This design was run with modified .lib files in place of the original ASAP7 PDK's. Gate delays, capacitances and power were changed (see the excerpt below), so these are not the results of the original ASAP7. The PDK's .lef, .gds and wire RC files are unchanged.

$ cat config.mk
export PLATFORM = asap7
export DESIGN_NAME = lsu_mem_ctrl
export DESIGN_NICKNAME = d
export VERILOG_FILES = /design/src/rtl/lsu_mem_ctrl.sv
export SDC_FILE = /design/constraint.sdc
export NUM_CORES = 1
export LEC_CHECK = 0
export BUFFER_PORTS_ARGS = -buffer_cell BUFx2_ASAP7_75t_R
export CAP_MARGIN = 40
export CORE_MARGIN = 3
export CORE_UTILIZATION = 40
export CORNER = TC
export DETAILED_ROUTE_END_ITERATION = 6
export GPL_TIMING_DRIVEN = 0
export PLACE_DENSITY_LB_ADDON = 0.12
export SYNTH_ARGS = -nofsm -noshare
export SYNTH_HDL_FRONTEND = slang
export SYNTH_SLANG_ARGS = --single-unit
export TC_NLDM_LIB_FILES = /design/modified/asap7sc7p5t_AO_RVT_TT_nldm_211120.lib /design/modified/asap7sc7p5t_INVBUF_RVT_TT_nldm_220122.lib /design/modified/asap7sc7p5t_OA_RVT_TT_nldm_211120.lib /design/modified/asap7sc7p5t_SIMPLE_RVT_TT_nldm_211120.lib /design/modified/asap7sc7p5t_SEQ_RVT_TT_nldm_220123.lib
$ cat constraint.sdc
# times in ps, capacitances in fF
create_clock -name clk -period 650 [get_ports clk]
set_input_delay 65 -clock clk [delete_from_list [all_inputs] [get_ports clk]]
set_output_delay 65 -clock clk [all_outputs]
set_load 3 [all_outputs]
$ cat src/rtl/lsu_mem_ctrl.sv
// Load/store unit: one RV32I load or store at a time against a word-wide memory
// without byte enables. Sub-word stores are done as read-modify-write.
module lsu_mem_ctrl #(
  parameter int WORD_ADDR_W = 10
) (
  input  logic                   clk,
  input  logic                   rst,
  input  logic                   req_valid,
  output logic                   req_ready,
  input  logic                   req_we,
  input  logic [2:0]             req_funct3,
  input  logic [31:0]            req_addr,
  input  logic [31:0]            req_wdata,
  output logic                   rsp_valid,
  output logic                   rsp_err,
  output logic [31:0]            rsp_rdata,
  output logic [WORD_ADDR_W-1:0] mem_addr,
  output logic                   mem_re,
  input  logic [31:0]            mem_rdata,
  output logic                   mem_we,
  output logic [31:0]            mem_wdata
);

  typedef enum logic [2:0] {
    S_IDLE  = 3'd0,
    S_READ  = 3'd1,
    S_MERGE = 3'd2,
    S_WRITE = 3'd3,
    S_RESP  = 3'd4
  } state_e;

  state_e                 state_q, state_d;
  logic                   we_q, we_d;
  logic [2:0]             funct3_q, funct3_d;
  logic [1:0]             addr_lo_q, addr_lo_d;
  logic [WORD_ADDR_W-1:0] mem_addr_q, mem_addr_d;
  logic [31:0]            mem_wdata_q, mem_wdata_d;
  logic                   rsp_err_q, rsp_err_d;
  logic [31:0]            rsp_rdata_q, rsp_rdata_d;
  logic [7:0]             byte_s;
  logic [15:0]            half_s;
  logic [31:0]            load_s;
  logic [31:0]            merged_s;
  logic                   unused_addr_s;

  // Request legality: funct3 must name a supported access and the address must be naturally aligned.
  function automatic logic req_illegal(input logic we, input logic [2:0] f3, input logic [1:0] lo);
    logic bad;
    bad = 1'b0;
    case (f3)
      3'b000:  bad = 1'b0;
      3'b001:  bad = lo[0];
      3'b010:  bad = (lo != 2'b00);
      3'b100:  bad = we;
      3'b101:  bad = we | lo[0];
      default: bad = 1'b1;
    endcase
    return bad;
  endfunction

  assign unused_addr_s = ^req_addr[31:WORD_ADDR_W+2];

  assign req_ready = (state_q == S_IDLE);
  assign mem_re    = (state_q == S_READ);
  assign mem_we    = (state_q == S_WRITE);
  assign rsp_valid = (state_q == S_RESP);
  assign rsp_err   = rsp_err_q;
  assign rsp_rdata = rsp_rdata_q;
  assign mem_addr  = mem_addr_q;
  assign mem_wdata = mem_wdata_q;

  // Lane extraction for loads and lane replacement for sub-word stores.
  always_comb begin
    byte_s   = mem_rdata[{addr_lo_q, 3'b000} +: 8];
    half_s   = addr_lo_q[1] ? mem_rdata[31:16] : mem_rdata[15:0];
    load_s   = mem_rdata;
    merged_s = mem_rdata;
    case (funct3_q)
      3'b000:  load_s = {{24{byte_s[7]}}, byte_s};
      3'b100:  load_s = {24'd0, byte_s};
      3'b001:  load_s = {{16{half_s[15]}}, half_s};
      3'b101:  load_s = {16'd0, half_s};
      default: load_s = mem_rdata;
    endcase
    if (funct3_q == 3'b000) begin
      merged_s[{addr_lo_q, 3'b000} +: 8] = mem_wdata_q[7:0];
    end else begin
      merged_s[{addr_lo_q[1], 4'b0000} +: 16] = mem_wdata_q[15:0];
    end
  end

  // Next-state and next-register logic of the access sequencer.
  always_comb begin
    state_d     = state_q;
    we_d        = we_q;
    funct3_d    = funct3_q;
    addr_lo_d   = addr_lo_q;
    mem_addr_d  = mem_addr_q;
    mem_wdata_d = mem_wdata_q;
    rsp_err_d   = rsp_err_q;
    rsp_rdata_d = rsp_rdata_q;
    case (state_q)
      S_IDLE: begin
        if (req_valid) begin
          we_d        = req_we;
          funct3_d    = req_funct3;
          addr_lo_d   = req_addr[1:0];
          mem_addr_d  = req_addr[WORD_ADDR_W+1:2];
          mem_wdata_d = req_wdata;
          if (req_illegal(req_we, req_funct3, req_addr[1:0])) begin
            rsp_err_d   = 1'b1;
            rsp_rdata_d = 32'd0;
            state_d     = S_RESP;
          end else if (req_we && (req_funct3 == 3'b010)) begin
            state_d = S_WRITE;
          end else begin
            state_d = S_READ;
          end
        end else begin
          state_d = S_IDLE;
        end
      end
      S_READ:  state_d = S_MERGE;
      S_MERGE: begin
        if (we_q) begin
          mem_wdata_d = merged_s;
          state_d     = S_WRITE;
        end else begin
          rsp_err_d   = 1'b0;
          rsp_rdata_d = load_s;
          state_d     = S_RESP;
        end
      end
      S_WRITE: begin
        rsp_err_d   = 1'b0;
        rsp_rdata_d = 32'd0;
        state_d     = S_RESP;
      end
      S_RESP:  state_d = S_IDLE;
      default: state_d = S_IDLE;
    endcase
  end

  // State and captured-request registers; reset abandons any access in flight.
  always_ff @(posedge clk or negedge rst) begin
    if (!rst) begin
      state_q     <= S_IDLE;
      we_q        <= 1'b0;
      funct3_q    <= 3'd0;
      addr_lo_q   <= 2'd0;
      mem_addr_q  <= '0;
      mem_wdata_q <= 32'd0;
      rsp_err_q   <= 1'b0;
      rsp_rdata_q <= 32'd0;
    end else begin
      state_q     <= state_d;
      we_q        <= we_d;
      funct3_q    <= funct3_d;
      addr_lo_q   <= addr_lo_d;
      mem_addr_q  <= mem_addr_d;
      mem_wdata_q <= mem_wdata_d;
      rsp_err_q   <= rsp_err_d;
      rsp_rdata_q <= rsp_rdata_d;
    end
  end

endmodule

$ cat asap7_excerpts/config.mk
# Some lines of asap7/config.mk
# The design's config.mk overrides what is set with ?=.
export DONT_USE_CELLS          = *x1p*_ASAP7* *xp*_ASAP7*
export DONT_USE_CELLS          += SDF* ICG*
export PLACE_DENSITY ?= 0.60
export MIN_ROUTING_LAYER       ?= M2
export MIN_CLK_ROUTING_LAYER   ?= M4
export MAX_ROUTING_LAYER       ?= M7
$ cat asap7_excerpts/tech.lef
# Some lines of asap7/lef/asap7_tech_1x_201209.lef
LAYER M2
  TYPE ROUTING ;
  DIRECTION HORIZONTAL ;
  WIDTH 0.018 ;
  PITCH 0.045 0.036 ;
END M2
LAYER M3
  TYPE ROUTING ;
  DIRECTION VERTICAL ;
  PITCH 0.036 ;
  WIDTH 0.018 ;
END M3
LAYER M4
  TYPE ROUTING ;
  DIRECTION HORIZONTAL ;
  PITCH 0.048 ;
  WIDTH 0.024 ;
END M4
LAYER M5
  TYPE ROUTING ;
  DIRECTION VERTICAL ;
  PITCH 0.048 ;
  WIDTH 0.024 ;
END M5
LAYER M6
  TYPE ROUTING ;
  DIRECTION HORIZONTAL ;
  PITCH 0.064 ;
  WIDTH 0.032 ;
END M6
LAYER M7
  TYPE ROUTING ;
  DIRECTION VERTICAL ;
  PITCH 0.064 ;
  WIDTH 0.032 ;
  TYPE ROUTING ;
  DIRECTION VERTICAL ;
END M7
# Some lines of asap7/lef/asap7sc7p5t_28_R_1x_220121a.lef
SITE asap7sc7p5t
  CLASS CORE ;
  SIZE 0.054 BY 0.270 ;
END asap7sc7p5t
$ cat asap7_excerpts/setRC.tcl
# Some lines of asap7/setRC.tcl
# Resistance in kohm and capacitance in fF, per um of wire. Final timing uses extracted values instead.
set_layer_rc -layer M2 -resistance 4.62311E-02 -capacitance 1.84542E-01
set_layer_rc -layer M3 -resistance 3.63251E-02 -capacitance 1.53955E-01
set_layer_rc -layer M4 -resistance 2.03083E-02 -capacitance 1.89434E-01
set_layer_rc -layer M5 -resistance 1.93005E-02 -capacitance 1.71593E-01
set_layer_rc -layer M6 -resistance 1.18619E-02 -capacitance 1.76146E-01
set_layer_rc -layer M7 -resistance 1.25311E-02 -capacitance 1.47030E-01
set_wire_rc -signal -resistance 3.23151E-02 -capacitance 1.73323E-01
set_wire_rc -clock -resistance 5.13971E-02 -capacitance 1.44549E-01
$ cat asap7_excerpts/modified/cells.lib
/* modified .lib (not the original values) */
/* Excerpt of the modified library that the flow read. It holds, for a selection of cell families,
   the type with the most total area after synthesis of the first run. It also covers part of the
   worst setup path after synthesis of the first run. Some of that path's arcs have their delay
   table, with only the index points near the path's slews and loads. Where several tables fit an
   arc's edges, the slowest sets its delay; tables that set no delay on this path are left out.
   Further tables are examples, with their first few index points only. Units and nominal
   conditions, the same in each file, are given once. Other cells, attributes and tables are
   omitted. */
/* /design/modified/asap7sc7p5t_AO_RVT_TT_nldm_211120.lib (modified) */
library (asap7sc7p5t_AO_RVT_TT_nldm_211120) {
  delay_model : table_lookup;
  capacitive_load_unit (1,ff);
  leakage_power_unit : "1pW";
  time_unit : "1ps";
  voltage_unit : "1V";
  nom_voltage : 0.7;
  lu_table_template (delay_template_7x7_x1) {
    variable_1 : input_net_transition;
    variable_2 : total_output_net_capacitance;
  }
  power_lut_template (power_template_7x7_x1) {
    variable_1 : input_transition_time;
    variable_2 : total_output_net_capacitance;
  }
  cell (AO21x1_ASAP7_75t_R) {
    area : 0.08748;
    leakage_power () {
      value : 143.173;
    }
    pin (Y) {
      direction : output;
      function : "(A1 * A2) + (B)";
      max_capacitance : 46.08;
      internal_power () {
        related_pin : "B";
        when : "(!A1 * !A2)";
        rise_power (power_template_7x7_x1) {
          index_1 ("5, 10, 20");
          index_2 ("0.72, 1.44");
          values ( \
            "0.163737, 0.170304", \
            "0.156997, 0.163194", \
            "0.150394, 0.155617" \
          );
        }
      }
    }
    pin (A1) {
      direction : input;
      capacitance : 0.422579;
    }
    pin (A2) {
      direction : input;
      capacitance : 0.433215;
    }
    pin (B) {
      direction : input;
      capacitance : 0.43376;
    }
  }
  cell (AO32x1_ASAP7_75t_R) {
    area : 0.11664;
    pin (Y) {
      direction : output;
      function : "(A1 * A2 * A3) + (B1 * B2)";
      max_capacitance : 46.08;
      timing () {
        related_pin : "B1";
        timing_sense : positive_unate;
        timing_type : combinational;
        when : "(A1 * A2 * !A3 * B2)";
        cell_rise (delay_template_7x7_x1) {
          index_1 ("10, 20, 40");
          index_2 ("0.72, 1.44");
          values ( \
            "34.4005, 39.9803", \
            "38.7648, 44.2966", \
            "46.6384, 52.2801" \
          );
        }
      }
    }
    pin (A1) {
      direction : input;
      capacitance : 0.381823;
    }
    pin (A2) {
      direction : input;
      capacitance : 0.316823;
    }
    pin (A3) {
      direction : input;
      capacitance : 0.353649;
    }
    pin (B1) {
      direction : input;
      capacitance : 0.336719;
    }
    pin (B2) {
      direction : input;
      capacitance : 0.304861;
    }
  }
  cell (AOI22x1_ASAP7_75t_R) {
    area : 0.1458;
    pin (Y) {
      direction : output;
      function : "(!A1 * !B1) + (!A1 * !B2) + (!A2 * !B1) + (!A2 * !B2)";
      max_capacitance : 46.08;
      timing () {
        related_pin : "A2";
        timing_sense : negative_unate;
        timing_type : combinational;
        when : "(A1 * !B1 * B2)";
        cell_rise (delay_template_7x7_x1) {
          index_1 ("10, 20, 40");
          index_2 ("1.44, 2.88");
          values ( \
            "22.2815, 30.3232", \
            "26.6467, 34.772", \
            "34.5533, 44.05" \
          );
        }
      }
    }
    pin (A1) {
      direction : input;
      capacitance : 0.81415;
    }
    pin (A2) {
      direction : input;
      capacitance : 0.916157;
    }
    pin (B1) {
      direction : input;
      capacitance : 0.742866;
    }
    pin (B2) {
      direction : input;
      capacitance : 0.852226;
    }
  }
}
/* /design/modified/asap7sc7p5t_INVBUF_RVT_TT_nldm_220122.lib (modified) */
library (asap7sc7p5t_INVBUF_RVT_TT_nldm_211120) {
  lu_table_template (delay_template_7x7_x1) {
    variable_1 : input_net_transition;
    variable_2 : total_output_net_capacitance;
  }
  power_lut_template (power_template_7x7_x1) {
    variable_1 : input_transition_time;
    variable_2 : total_output_net_capacitance;
  }
  cell (BUFx2_ASAP7_75t_R) {
    area : 0.0729;
    leakage_power () {
      value : 163.711;
    }
    pin (Y) {
      direction : output;
      function : "A";
      max_capacitance : 92.16;
      internal_power () {
        related_pin : "A";
        rise_power (power_template_7x7_x1) {
          index_1 ("5, 10");
          index_2 ("1.44, 2.88, 5.76");
          values ( \
            "0.286758, 0.300472, 0.312855", \
            "0.280744, 0.293319, 0.307342" \
          );
        }
      }
    }
    pin (A) {
      direction : input;
      capacitance : 0.432766;
    }
  }
  cell (BUFx4f_ASAP7_75t_R) {
    area : 0.11664;
    pin (Y) {
      direction : output;
      function : "A";
      max_capacitance : 184.32;
      timing () {
        related_pin : "A";
        timing_sense : positive_unate;
        timing_type : combinational;
        cell_rise (delay_template_7x7_x1) {
          index_1 ("40, 80, 160");
          index_2 ("2.88, 5.76, 11.52");
          values ( \
            "33.9895, 38.3273, 46.1212", \
            "42.9688, 47.3972, 55.1945", \
            "54.783, 59.5985, 67.5629" \
          );
        }
      }
    }
    pin (A) {
      direction : input;
      capacitance : 0.813394;
    }
  }
  cell (INVx1_ASAP7_75t_R) {
    area : 0.04374;
    leakage_power () {
      value : 67.5296;
    }
    pin (Y) {
      direction : output;
      function : "!A";
      max_capacitance : 46.08;
      timing () {
        related_pin : "A";
        timing_sense : negative_unate;
        timing_type : combinational;
        cell_rise (delay_template_7x7_x1) {
          index_1 ("5, 10, 20");
          index_2 ("0.72, 1.44, 2.88");
          values ( \
            "7.18344, 10.2349, 16.1985", \
            "9.04733, 12.0805, 18.0054", \
            "12.0569, 15.8793, 22.0112" \
          );
        }
      }
    }
    pin (A) {
      direction : input;
      capacitance : 0.588932;
    }
  }
}
/* /design/modified/asap7sc7p5t_OA_RVT_TT_nldm_211120.lib (modified) */
library (asap7sc7p5t_OA_RVT_TT_nldm_211120) {
  lu_table_template (delay_template_7x7_x1) {
    variable_1 : input_net_transition;
    variable_2 : total_output_net_capacitance;
  }
  cell (OA211x2_ASAP7_75t_R) {
    area : 0.11664;
    leakage_power () {
      value : 202.811;
    }
    pin (Y) {
      direction : output;
      function : "(A1 * B * C) + (A2 * B * C)";
      max_capacitance : 92.16;
      timing () {
        related_pin : "A1";
        timing_sense : positive_unate;
        timing_type : combinational;
        cell_rise (delay_template_7x7_x1) {
          index_1 ("5, 10, 20");
          index_2 ("1.44, 2.88");
          values ( \
            "38.0318, 44.0844", \
            "40.0688, 46.129", \
            "44.5433, 50.5816" \
          );
        }
      }
    }
    pin (A1) {
      direction : input;
      capacitance : 0.522258;
    }
    pin (A2) {
      direction : input;
      capacitance : 0.553092;
    }
    pin (B) {
      direction : input;
      capacitance : 0.421379;
    }
    pin (C) {
      direction : input;
      capacitance : 0.432766;
    }
  }
}
/* /design/modified/asap7sc7p5t_SIMPLE_RVT_TT_nldm_211120.lib (modified) */
library (asap7sc7p5t_SIMPLE_RVT_TT_nldm_211120) {
  lu_table_template (delay_template_7x7_x1) {
    variable_1 : input_net_transition;
    variable_2 : total_output_net_capacitance;
  }
  cell (AND2x2_ASAP7_75t_R) {
    area : 0.08748;
    leakage_power () {
      value : 116.833;
    }
    pin (Y) {
      direction : output;
      function : "(A * B)";
      max_capacitance : 92.16;
      timing () {
        related_pin : "A";
        timing_sense : positive_unate;
        timing_type : combinational;
        cell_rise (delay_template_7x7_x1) {
          index_1 ("5, 10");
          index_2 ("1.44, 2.88");
          values ( \
            "16.8746, 19.9862", \
            "17.9264, 21.0287" \
          );
        }
      }
    }
    pin (A) {
      direction : input;
      capacitance : 0.381828;
    }
    pin (B) {
      direction : input;
      capacitance : 0.415794;
    }
  }
  cell (NAND2x1_ASAP7_75t_R) {
    area : 0.08748;
    leakage_power () {
      value : 142.327;
    }
    pin (Y) {
      direction : output;
      function : "(!A) + (!B)";
      max_capacitance : 46.08;
    }
    pin (A) {
      direction : input;
      capacitance : 0.762441;
    }
    pin (B) {
      direction : input;
      capacitance : 0.762555;
    }
  }
  cell (NAND2x2_ASAP7_75t_R) {
    area : 0.1458;
    pin (Y) {
      direction : output;
      function : "(!A) + (!B)";
      max_capacitance : 92.16;
      timing () {
        related_pin : "B";
        timing_sense : negative_unate;
        timing_type : combinational;
        cell_fall (delay_template_7x7_x1) {
          index_1 ("40, 80");
          index_2 ("2.88, 5.76, 11.52");
          values ( \
            "17.237, 23.5714, 33.257", \
            "21.7788, 30.4321, 43.7561" \
          );
        }
      }
    }
    pin (A) {
      direction : input;
      capacitance : 1.47998;
    }
    pin (B) {
      direction : input;
      capacitance : 1.57043;
    }
  }
  cell (NOR2x1_ASAP7_75t_R) {
    area : 0.08748;
    leakage_power () {
      value : 66.4709;
    }
    pin (Y) {
      direction : output;
      function : "(!A * !B)";
      max_capacitance : 46.08;
      timing () {
        related_pin : "A";
        timing_sense : negative_unate;
        timing_type : combinational;
        cell_rise (delay_template_7x7_x1) {
          index_1 ("5, 10, 20");
          index_2 ("0.72, 1.44, 2.88");
          values ( \
            "10.7305, 13.9744, 20.3647", \
            "12.469, 15.7384, 22.162", \
            "15.2291, 18.8672, 25.3252" \
          );
        }
      }
    }
    pin (A) {
      direction : input;
      capacitance : 1.01137;
    }
    pin (B) {
      direction : input;
      capacitance : 1.02735;
    }
  }
  cell (OR3x1_ASAP7_75t_R) {
    area : 0.08748;
    leakage_power () {
      value : 87.92;
    }
    pin (Y) {
      direction : output;
      function : "(A) + (B) + (C)";
      max_capacitance : 46.08;
      timing () {
        related_pin : "C";
        timing_sense : positive_unate;
        timing_type : combinational;
        cell_fall (delay_template_7x7_x1) {
          index_1 ("10, 20, 40");
          index_2 ("0.72, 1.44");
          values ( \
            "32.8536, 36.918", \
            "35.2136, 39.2724", \
            "39.381, 43.4797" \
          );
        }
      }
    }
    pin (A) {
      direction : input;
      capacitance : 0.579679;
    }
    pin (B) {
      direction : input;
      capacitance : 0.542001;
    }
    pin (C) {
      direction : input;
      capacitance : 0.542281;
    }
  }
  cell (TIEHIx1_ASAP7_75t_R) {
    area : 0.04374;
    leakage_power () {
      value : 0.806686;
    }
    pin (H) {
      direction : output;
      function : "1";
    }
  }
}
/* /design/modified/asap7sc7p5t_SEQ_RVT_TT_nldm_220123.lib (modified) */
library (asap7sc7p5t_SEQ_RVT_TT_nldm_220123) {
  lu_table_template (delay_template_7x7) {
    variable_1 : input_net_transition;
    variable_2 : total_output_net_capacitance;
  }
  power_lut_template (passive_power_template_7x1) {
    variable_1 : input_transition_time;
  }
  cell (DFFASRHQNx1_ASAP7_75t_R) {
    area : 0.37908;
    leakage_power () {
      value : 233.73;
    }
    pin (QN) {
      direction : output;
      function : "IQN";
      max_capacitance : 46.08;
      timing () {
        related_pin : "CLK";
        timing_sense : non_unate;
        timing_type : rising_edge;
        cell_rise (delay_template_7x7) {
          index_1 ("5, 10, 20");
          index_2 ("1.44, 2.88, 5.76");
          values ( \
            "72.2849, 83.202, 101.259", \
            "74.4904, 85.4149, 103.473", \
            "78.8074, 89.7202, 107.772" \
          );
        }
      }
    }
    pin (CLK) {
      direction : input;
      capacitance : 0.453641;
      internal_power () {
        when : "(!D * !RESETN * !SETN * !QN)";
        rise_power (passive_power_template_7x1) {
          index_1 ("5, 10, 20");
          values ( \
            "0.285705, 0.282596, 0.277374" \
          );
        }
      }
    }
    pin (D) {
      direction : input;
      capacitance : 0.550445;
    }
    pin (RESETN) {
      direction : input;
      capacitance : 0.724994;
    }
    pin (SETN) {
      direction : input;
      capacitance : 1.05786;
    }
    ff (IQN,IQNN) {
      clear : "!SETN";
      clocked_on : "CLK";
      next_state : "!D";
      preset : "!RESETN";
    }
  }
}
Results with the modified .lib:
[Yosys cells after proc, flatten, opt, wreduce, memory -nomap -nowiden]
Cells that the tools add are included.
Storage, ports and cells
  register bits: 84
  latch bits: 0
  RAM bits: 0
  bits in read-only memories: 0
  input bits: 103
  memories kept: 0
Operators by class
  add/subtract/negate cells: 2
  multipliers: 0
  divide/modulo/power cells: 0
  magnitude comparators: 0
  equal/unequal tests: 15
  shift operators: 5
  multiplexer cells: 24
  bitwise operators: 1
  reductions and logical operators: 10
Operators by type and width (number)
  $mux 32: 6
  $pmux 32 s4: 1
  $pmux 32 s3: 1
  $bwmux 32: 2
  $pmux 32 s2: 1
  $shift 16x7->32 const A: 1
  $shift 8x7->32 const A: 1
  $shiftx 16x7->32: 1
  $shiftx 32x6->8: 1
  $shiftx 8x7->32: 1
  $mux 16: 1
  $eq 3x3->1 const B: 5
  $neg 5->7: 2
  $pmux 3 s4: 1
  $eq 3x1->1 const B: 3
  $eq 3x2->1 const B: 3
  $logic_not 3->1: 3
  $mux 3: 3
  $ne 2x2->1 const B: 3
  $mux 1: 5
  $pmux 1 s5: 1
  $reduce_and 4->1: 1
  $reduce_bool 2->1: 2
  $pmux 1 s3: 1
  7 further kinds: 7

[Logic depth before layout (Yosys ltp)]
Gate-level depths: netlist of the first run.
  word-level depth: 7
  depth in mapped cells: 9
  depth with buffers taken out: 5

[Worst setup path after synthesis of the first run]
Ideal clock, no wire load.
  path kind: register -> register
  start: reg state_q[0]
  end: reg rsp_rdata_q[31] (netlist: rsp_rdata[31])
  setup time: 24.2 ps
  arrival: 319.0 ps
  data required time: 625.8 ps
  slack: 306.9 ps
  cell stages (with the launch flop): 8
  path buffers: 3
  cell sequence: DFFASRHQNx1 > NAND2x2 > OR3x1 > BUFx3 > AOI22x1 > BUFx4f > AO32x1 > BUFx2
Between the ends
  longest elaborated chain between the ends: 3
  elaborated cells between the ends (all ways): 9
  classes of those cells: eq/ne: 5; mux: 1; reduce/logical: 3
Ends and longest elaborated chain
  from (decl): line 32  | state_e state_q, state_d;
  from (signal assigned): line 156  | state_q <= state_d;
  $eq 3x2->1 or $logic_not 3->1 (tied branches): line 102  | case (state_q)
  $ne 2x2->1 (no source line), or another cell as far along
  $reduce_and 4->1 (no source line)
  to (signal assigned): line 163  | rsp_rdata_q <= rsp_rdata_d;
  to (decl): line 39  | logic [31:0] rsp_rdata_q, rsp_rdata_d;
Parallel ways exist; a longest one is shown, timed or not.
A chain may end at the register's enable or synchronous reset.

[Final worst setup path of the first run]
  start: reg state_q[0]
  end: reg rsp_rdata_q[6] (netlist: rsp_rdata[6])
The elaborated chain is that of the path after synthesis.

[Cells and area after synthesis of the first run, for the excerpt's cell types]
Cells by type
  DFFASRHQNx1: number 84, area 31.843 µm²
  AO21x1: number 80, area 6.998 µm²
  BUFx2: number 66, area 4.811 µm²
  INVx1: number 110, area 4.811 µm²
  OR3x1: number 42, area 3.674 µm²
  OA211x2: number 28, area 3.266 µm²
  NAND2x1: number 33, area 2.887 µm²
  AO32x1: number 24, area 2.799 µm²
  NOR2x1: number 28, area 2.449 µm²
  AND2x2: number 24, area 2.100 µm²
  AOI22x1: number 7, area 1.021 µm²
  NAND2x2: number 1, area 0.146 µm²
  BUFx4f: number 1, area 0.117 µm²
  TIEHIx1: number 1, area 0.044 µm²
  types not in the excerpt (23): number 143, area 16.548 µm²
  total: number 672, area 83.514 µm²

[Slew, load and delay along the worst setup path after synthesis of the first run]
Ideal clock, no wire load.
Launch
  path kind: register -> register
  launch clock arrival: 0.0 ps
Arcs
  DFFASRHQNx1: arc CLK->QN, edge in and out rise->rise, slew at the input 0.0 ps, load 4.34 fF, arc delay 90.1 ps, output arrival 90.1 ps
  NAND2x2: arc B->Y, edge in and out rise->fall, slew at the input 65.9 ps, load 3.52 fF, arc delay 21.9 ps, output arrival 112.1 ps
  OR3x1: arc C->Y, edge in and out fall->fall, slew at the input 26.5 ps, load 0.51 fF, arc delay 35.4 ps, output arrival 147.4 ps
  BUFx3: arc A->Y, edge in and out fall->fall, slew at the input 13.1 ps, load 6.01 fF, arc delay 33.0 ps, output arrival 180.4 ps
  AOI22x1: arc A2->Y, edge in and out fall->rise, slew at the input 23.1 ps, load 2.84 fF, arc delay 36.0 ps, output arrival 216.4 ps
  BUFx4f: arc A->Y, edge in and out rise->rise, slew at the input 55.8 ps, load 5.12 fF, arc delay 40.9 ps, output arrival 257.3 ps
  AO32x1: arc B1->Y, edge in and out rise->rise, slew at the input 21.4 ps, load 0.43 fF, arc delay 37.1 ps, output arrival 294.4 ps
  BUFx2: arc A->Y, edge in and out rise->rise, slew at the input 17.0 ps, load 0.55 fF, arc delay 24.6 ps, output arrival 319.0 ps
End of the path
  arrival: 319.0 ps
  data required time: 625.8 ps
  slack: 306.9 ps

Results with the modified .lib:
==> reports/results.tsv, run 1 <==
stage	metric	value	unit
critical_path	end_kind	register	
finish	instances_no_fill	1039	
drt	dr.pass1.iters	4	
clocking	path_clk_slew	35	ps
critical_path	path_max_fanout	10	
timing	slew_headroom	67.4	%
die	initial_core_util	41.3	%
pwr	clkPwrFrac	9.7	%
yosys	synth_cell_types	37	
die	num_rows	52	
yosys	synth_area_leaders	DFFASRHQNx1 38%, AO21x1 8.4%, BUFx2 5.8%, INVx1 5.8%, OR3x1 4.4%	
clocking	ctsResizeCount	0	
critical_path	cp.arrival	469	ps
critical_path	cpMostUsedCell	BUFx3	
pwr	p_leak	85.0	nW
timing	setup_violations	0	
finish	fin_nets	1033	
min_path	hp-class	input pin to register	
yosys	synth_top_area_share	38.1	%
clocking	cts_tree	done	
yosys	synth.largest_area_cell	DFFASRHQNx1	
finish	final_layout_size_suffix_gt1_share	39.8	%
pwr	swShare	35.0	%
grt	grt_pass1_vias	6553	
drt	drc_errors	0	
outcome	status	complete, no violations	
clocking	worstSkewPairLatency	84	ps
pwr	power.density	12900	mW/mm²
placement	place_congestion	0.564	
critical_path	critical_path_class	register to register	
die	io_pins	182	
pwr	p_int	876	µW
finish	num-fill-cells	1260	
job	maxCapViolCount	0	
clocking	cts_htree_levels	3	
placement	dp_hpwl	2.21	mm
pwr	power_frac_seq	22.2	%
timing	drv_slew	0	
pwr	pwr-share-comb	68.1	%
finish	postLayoutCoreUtil	51.6	%
pwr	p_sw	473	µW
clocking	clockRootBuffer	BUFx4	
timing	fin_crit	405	ps
yosys	synth_common_cells	110 x INVx1, 84 x DFFASRHQNx1, 80 x AO21x1	
grt	grt_pass1_wl	3.89	mm
die	chipHeight	20.4	µm
timing	finClkSkew	5.66	ps
yosys	syn-cell-area	83.5	µm²
drt	routedWlPerCell	2.62	µm
timing	rsz0062_at_grt	false	
critical_path	cpPeakStageDelay	111	ps
placement	dp.cells	1021	
yosys	synth.avg_cell_area	0.124	µm²
critical_path	cpLargestDelayFamily	buffers and inverters	
grt	grtUsageTotal	7.64	%
drt	drt_iter0_drc	173	
critical_path	ff2ff_path_depth	7	
die	core-area	202	µm²
grt	grt_max_degree	36	
critical_path	crit_buf_inv	3	
yosys	seq_area_frac_synth	38.1	%
timing	worst_pin_slew	104	ps
critical_path	cp_cell_sequence	NAND2x2 > OR3x1 > BUFx3 > AOI22x1 > BUFx3 > AO32x1 > BUFx2	
finish	multi_input_area	38.6	µm²
drt	drt_wl_total	2.73	mm
critical_path	worst-path-stages	7	
timing	layout_setup_ws	245	ps
yosys	ys_ff_latch	84	
yosys	synth_flop_cell	DFFASRHQNx1	
timing	fmax	2470	MHz
yosys	yosys.cell_count.top_type	INVx1	
critical_path	crit_required	715	ps
die	die_width	20.4	µm
yosys	synth_warnings	1	
clocking	ctsLongestPathBuffers	2	
finish	n_antenna_cell	0	
pwr	ir_worst_vdd	3.31	mV
drt	vias_per_cell	6.86	
placement	dp_slack	260	ps
yosys	synthCells	672	
drt	via_count	7125	
die	die-area	418	µm²
min_path	hold_depth	3	
clocking	cts_inserted_buffers	9	
critical_path	worst_path_max_delay_cell	DFFASRHQNx1	
drt	final_antenna_net_count	0	
finish	register_area	31.8	µm²
timing	hold_violations	0	
placement	numPortBuffers	160	
finish	area_growth	25.2	%
yosys	synthArstFlopShare	100	%
clocking	clkSinkCount	84	
grt	grt-ovfl-total	0	
critical_path	cp-start-kind	register	
timing	fin_crit_sh	62.3	%
timing	final.setup.tns	0	ps
==> layout make-up <==
type	instances	area share [%]
Buffer	96	7.50
Clock buffer	12	1.46
Clock inverter	4	0.335
Inverter	115	4.92
Multi-Input combinational cell	376	37.0
Sequential cell	84	30.5
Tap cell	104	2.90
Tie cell	84	3.52
Timing Repair Buffer	164	11.9
==> layout by cell type, fill, tap and decap left out, types with 3 or more instances in the layout <==
cell,n
AND2x2,24
AND3x1,9
AND4x1,5
AO21x1,80
AO221x1,9
AO32x1,24
AOI211x1,5
AOI21x1,14
AOI22x1,7
BUFx16f,3
BUFx2,227
BUFx3,25
BUFx4,9
BUFx6f,5
DFFASRHQNx1,84
INVx1,110
INVx2,4
INVx4,3
NAND2x1,33
NOR2x1,28
OA211x2,28
OA21x2,18
OA222x2,6
OAI21x1,15
OAI22x1,9
OR2x2,8
OR3x1,42
OR4x1,3
TIEHIx1,84
==> cells by family (layout without fill, tap and decap cells) <==
group,count (synthesis),after routing,synth area share [%]
buffers and inverters,211,391,15.6
DFF,84,84,38.1
and+or+nand+nor,155,155,16.6
other,1,84,0.0524
AOI/OAI and AO/OA,221,221,29.7
==> power groups by stage <==
stage / clock network (mW) / registers (mW) / logic, mW
3_3_place_gp: 0 / 0.305 / 0.916
3_5_place_dp: 0 / 0.305 / 0.920
6_report: 0.130 / 0.300 / 0.919
2_1_floorplan: 0 / 0.294 / 0.730
4_1_cts: 0.132 / 0.300 / 0.922
5_1_grt: 0.136 / 0.303 / 0.956
==> repair_timing <==
action                     4_1_cts  5_1_grt
setup endpoints to repair        0        0
hold buffers                     2        0
hold endpoints to repair        15        0
setup buffers                    0        0
==> final timing paths <==
path                                                start                   endpoint  slack [ps]
worst max-delay path                 state_q[0]$_DFF_PN0_   rsp_rdata[6]$_DFFE_PN0P_         245
worst min-delay path                        req_wdata[31]  mem_wdata[31]$_DFFE_PN0P_           8
worst max register to register       state_q[0]$_DFF_PN0_   rsp_rdata[6]$_DFFE_PN0P_         245
worst min register to register  mem_wdata[31]$_DFFE_PN0P_  mem_wdata[31]$_DFFE_PN0P_          72
max in group asynchronous                             rst   rsp_rdata[3]$_DFFE_PN0P_         581
min in group asynchronous                             rst  rsp_rdata[21]$_DFFE_PN0P_          12
==> flip-flops by register name, indices dropped and copies added, names as in the netlist <==
| signal | cells |
|---|---|
| mem_addr | 10 |
| rsp_err | 1 |
| mem_wdata | 32 |
| addr_lo_q | 2 |
| funct3_q | 3 |
| rsp_rdata | 32 |
| we_q | 1 |
| state_q | 3 |
==> worst min-delay path: cells and delay by family <==
family,cells,cell delay (ps)
AO/OA/AOI/OAI,2,31
buffers and inverters,1,20
==> per-stage QoR <==
| stage | power [mW] | area, µm² | hold slack (ps) |
|---|---|---|---|
| 6_report | 1.35 | 105 | 7.54 |
| 5_1_grt | 1.40 | 105 | 4.56 |
| 4_1_cts | 1.35 | 105 | 5.47 |
| 3_5_place_dp | 1.22 | 102 | 73.0 |
| 3_3_place_gp | 1.22 | 102 | 74.0 |
| 2_1_floorplan | 1.02 | 87.1 | 37.9 |
==> layer usage <==
metal | track usage [%] | wire, µm | vias up
M1 | - | - | 2666
M2 | 15.4 | 947 | 3893
M3 | 14.1 | 1190 | 464
M4 | 4.37 | 377 | 102
M5 | 3.73 | 208 | 0
M6 | 0 | 0 | 0
M7 | 0 | 0 | -
(Power assumes the default switching activity.)
==> run 2: changes to the inputs <==
clock period = 400 ps   (was 650 ps; I/O delays follow)
Results with the modified .lib:
==> reports/results.tsv, run 2 (synthesis gave the netlist of run 1 again) <==
stage	metric	value	unit
clocking	worstSkewPairLatency	84	ps
timing	fin_crit_sh	95.4	%
drt	routedWlPerCell	2.56	µm
placement	numPortBuffers	160	
pwr	p_leak	88.8	nW
drt	drt_iter0_drc	201	
critical_path	crit_required	464	ps
pwr	power.density	20800	mW/mm²
drt	drc_errors	0	
critical_path	cp.arrival	446	ps
clocking	clockRootBuffer	BUFx4	
critical_path	end_kind	register	
timing	final.setup.tns	0	ps
die	chipHeight	20.4	µm
finish	fin_nets	1066	
grt	grt_pass1_vias	6678	
timing	layout_setup_ws	18.3	ps
pwr	ir_worst_vdd	5.55	mV
critical_path	path_max_fanout	8	
die	die-area	418	µm²
grt	grt_pass1_wl	3.93	mm
die	core-area	202	µm²
finish	n_antenna_cell	0	
critical_path	cp-start-kind	register	
clocking	cts_inserted_buffers	9	
drt	drt_wl_total	2.74	mm
grt	grtUsageTotal	7.68	%
drt	dr.pass1.iters	4	
outcome	status	complete, no violations	
timing	slew_headroom	70.2	%
drt	via_count	7321	
timing	fin_crit	382	ps
finish	area_growth	28.4	%
placement	place_congestion	0.564	
grt	grt-ovfl-total	0	
critical_path	critical_path_class	register to register	
finish	layout_common_cells	256 x BUFx2, 110 x INVx1, 84 x DFFASRHQNx1, 84 x TIEHIx1, 80 x AO21x1	
min_path	hold_depth	4	
timing	fmax	2620	MHz
clocking	cts_tree	done	
clocking	path_clk_slew	35	ps
job	maxCapViolCount	0	
timing	setup_violations	0	
die	num_rows	52	
drt	wl_m2	923	µm
die	die_width	20.4	µm
timing	hold_violations	0	
placement	dp.cells	1021	
timing	worst_pin_slew	95.4	ps
drt	vias_per_cell	6.83	
drt	wl_m3	1.22	mm
min_path	hp-class	input pin to register	
grt	grt_max_degree	36	
clocking	clkSinkCount	84	
timing	rsz0062_at_grt	false	
drt	dr_wl_m4	405	µm
timing	finClkSkew	5.64	ps
drt	final_antenna_net_count	0	
placement	dp_hpwl	2.21	mm
die	initial_core_util	41.3	%
finish	final_layout_size_suffix_gt1_share	41.8	%
critical_path	ff2ff_path_depth	6	
clocking	cts_htree_levels	3	
timing	drv_slew	0	
finish	mostFrequentLayoutCell	BUFx2	
clocking	ctsLongestPathBuffers	2	
finish	instances_no_fill	1072	
die	io_pins	182	
placement	dp_slack	9.69	ps
==> run 2: cell count changes in the layout (fill, tap and decap cells not counted), sizes merged <==
cell  before  now
BUF      272  305
==> run 2: power breakdown <==
part | leakage, nW | switching [mW] | total, mW | internal [mW]
logic | 74.6 | 0.606 | 1.53 | 0.923
registers | 11.3 | 0.0774 | 0.486 | 0.409
clock network | 2.93 | 0.0896 | 0.211 | 0.122
total | 88.8 | 0.773 | 2.23 | 1.45
==> run 2: critical path, cell delays in order (launching register included) <==
cell,delay (ps)
DFFASRHQNx1,74
BUFx2,36
INVx1,30
OR4x1,73
AOI21x1,54
AO221x1,57
OA21x2,34
==> run 2: metrics by stage <==
step	hold WS [ps]	cell area (µm²)	power [mW]	util [%]
after floorplan	12.9	87.1	1.66	-
after global placement	74.0	102	1.98	50.3
after detailed placement	48.0	102	1.99	50.6
after CTS	0.121	107	2.21	52.7
after global routing	0.845	107	2.30	53.0
final	4.44	107	2.23	53.0
==> run 2: area by class of cell <==
cell class                      instances  area, µm²
Tie cell                               84       3.67
Clock buffer                           12       1.53
Inverter                              115       5.15
Fill cell                            1251       95.2
Sequential cell                        84       31.8
Multi-Input combinational cell        376       38.6
Tap cell                              104       3.03
Timing Repair Buffer                  197       15.0
Buffer                                 96       8.00
Clock inverter                          4      0.350
==> run 2: routing by layer <==
metal | GRT usage [%] | vias up | part of all wire [%]
M1 | - | 2732 | -
M2 | 15.5 | 3970 | 34
M3 | 14.4 | 519 | 44
M4 | 4.38 | 100 | 15
M5 | 3.46 | 0 | 7.1
M6 | 0 | 0 | 0
M7 | 0 | - | 0
==> run 2: path summary, 6_finish.rpt <==
kind | start | endpoint | slack (ps)
min reg2reg | mem_wdata[31]$_DFFE_PN0P_ | mem_wdata[31]$_DFFE_PN0P_ | 72
max | funct3_q[1]$_DFFE_PN0P_ | mem_wdata[0]$_DFFE_PN0P_ | 18
min | req_wdata[31] | mem_wdata[31]$_DFFE_PN0P_ | 4
min in group asynchronous | rst | rsp_rdata[21]$_DFFE_PN0P_ | 7
max in group asynchronous | rst | rsp_rdata[3]$_DFFE_PN0P_ | 335
max reg2reg | funct3_q[1]$_DFFE_PN0P_ | mem_wdata[0]$_DFFE_PN0P_ | 18
==> run 2: timing repair <==
action                                  in CTS  in global routing
gates cloned                                 0                  1
hold endpoints to repair                    42                  1
setup buffers                                1                  2
endpoints found under the setup margin       3                 31
pin swaps                                    0                  2
gates resized for setup                      0                  4
hold buffers                                30                  1
==> run 3: changes to the inputs <==
MAX_ROUTING_LAYER = M5   (was not set)
Results with the modified .lib:
==> reports/results.tsv, run 3 (synthesis gave the netlist of run 1 again) <==
stage	metric	value	unit
outcome	status	complete, no violations	
timing	finClkSkew	5.52	ps
finish	fin_nets	1066	
clocking	cts_tree	done	
clocking	ctsLongestPathBuffers	2	
timing	whs	5.29	ps
finish	layout_common_cells	256 x BUFx2, 110 x INVx1, 84 x DFFASRHQNx1, 84 x TIEHIx1, 80 x AO21x1	
die	die-area	418	µm²
timing	worst_pin_slew	94.9	ps
timing	drv_slew	0	
grt	grt_max_degree	36	
drt	final_antenna_net_count	0	
critical_path	cp-start-kind	register	
drt	via_count	7284	
min_path	hp-class	input pin to register	
critical_path	critical_path_class	register to register	
finish	area_growth	28.4	%
timing	fmax	2600	MHz
timing	fin_crit	384	ps
pwr	p_int	1.45	mW
drt	wl_m2	958	µm
clocking	path_clk_slew	35	ps
drt	drc_errors	0	
drt	vias_per_cell	6.79	
die	chipHeight	20.4	µm
placement	numPortBuffers	160	
timing	final.setup.tns	0	ps
pwr	ir_worst_vdd	5.52	mV
die	initial_core_util	41.3	%
timing	hold_violations	0	
finish	design_area	107	µm²
pwr	power.density	20700	mW/mm²
grt	grt-ovfl-total	0	
pwr	clkPwrFrac	9.5	%
grt	grt_pass1_wl	3.94	mm
drt	drt_iter0_drc	186	
timing	rsz0062_at_grt	false	
pwr	power_frac_seq	21.9	%
critical_path	path_max_fanout	10	
pwr	p_sw	771	µW
pwr	p_leak	88.8	nW
placement	dp_hpwl	2.21	mm
grt	grt_pass1_vias	6619	
clocking	clockRootBuffer	BUFx4	
die	core-area	202	µm²
die	num_rows	52	
placement	dp_slack	9.62	ps
timing	setup_violations	0	
grt	grtUsageTotal	10.0	%
finish	mostFrequentLayoutCell	BUFx2	
finish	final_layout_size_suffix_gt1_share	41.8	%
die	die_width	20.4	µm
critical_path	cp.arrival	449	ps
drt	drt_wl_total	2.74	mm
drt	dr.pass1.iters	4	
timing	fin_crit_sh	96.0	%
clocking	cts_htree_levels	3	
finish	num-fill-cells	1251	
pwr	swShare	34.7	%
clocking	clkSinkCount	84	
critical_path	crit_required	465	ps
drt	routedWlPerCell	2.55	µm
drt	dr_wl_m4	359	µm
die	io_pins	182	
timing	layout_setup_ws	15.9	ps
finish	n_antenna_cell	0	
clocking	cts_inserted_buffers	9	
job	maxCapViolCount	0	
placement	place_congestion	0.623	
placement	dpl-instance-area	102	µm²
timing	slew_headroom	70.3	%
clocking	worstSkewPairLatency	84	ps
critical_path	end_kind	register	
pwr	pwr-share-comb	68.7	%
drt	wl_m3	1.25	mm
[run 3: cell counts in the layout (fill, tap and decap cells not counted)]
No cell type changed its count.
[run 3: layout make-up]
cell class	instances	area, µm²	share of cell area (%)
Buffer	96	8.00	7.46
Clock buffer	12	1.53	1.43
Clock inverter	4	0.350	0.326
Inverter	115	5.15	4.80
Multi-Input combinational cell	376	38.6	36.0
Sequential cell	84	31.8	29.7
Tap cell	104	3.03	2.83
Tie cell	84	3.67	3.43
Timing Repair Buffer	197	15.0	14.0
[run 3: timing repair]
item	CTS	global route
endpoints found under the hold margin	42	1
cloned	0	1
setup buffers	1	2
hold buffers	30	1
pin swaps	0	2
endpoints found under the setup margin	3	31
gates resized for setup	0	4
[run 3: through the flow]
stage	power [mW]	std cells	utilization, %
global route	2.30	1072	53.0
CTS	2.21	1068	52.7
finish	2.22	1072	53.0
floorplan	1.66	755	-
global placement	1.98	1019	50.3
detailed placement	1.99	1021	50.6
[run 3: worst max-delay path, cell delays in order, from the launching register on]
cell         delay [ps]
DFFASRHQNx1          79
BUFx3                37
NAND2x2              16
OR3x1                36
BUFx3                37
AOI22x1              32
BUFx6f               34
BUFx2                36
AO21x1               31
BUFx2                24
[run 3: worst paths after layout]
kind                                                 from                   endpoint  slack, ps  cells after the start
min in group asynchronous                             rst  rsp_rdata[21]$_DFFE_PN0P_          8                      4
worst max-delay path                 state_q[2]$_DFF_PN0_   rsp_rdata[8]$_DFFE_PN0P_         16                      9
max in group asynchronous                             rst   rsp_rdata[4]$_DFFE_PN0P_        335                      4
worst max register to register       state_q[2]$_DFF_PN0_   rsp_rdata[8]$_DFFE_PN0P_         16                      9
worst min register to register  mem_wdata[31]$_DFFE_PN0P_  mem_wdata[31]$_DFFE_PN0P_         72                      1
worst min-delay path                        req_wdata[31]  mem_wdata[31]$_DFFE_PN0P_          5                      4
[run 3: power by group through the flow]
stage	clock network (mW)	registers (mW)	logic [mW]
4_1_cts	0.214	0.486	1.51
2_1_floorplan	0	0.478	1.19
3_3_place_gp	0	0.496	1.49
6_report	0.211	0.486	1.53
3_5_place_dp	0	0.496	1.49
5_1_grt	0.221	0.492	1.59
[run 3: routing by layer]
layer  GRT usage [%]  vias to the layer above  part of all wire [%]
M2              16.0                     3956                    35
M6                 -                        0                     0
M7                 -                        -                     0
M5              2.80                        0                   6.3
M4              3.75                      103                    13
M3              15.0                      493                    46
M1                 -                     2732                     -
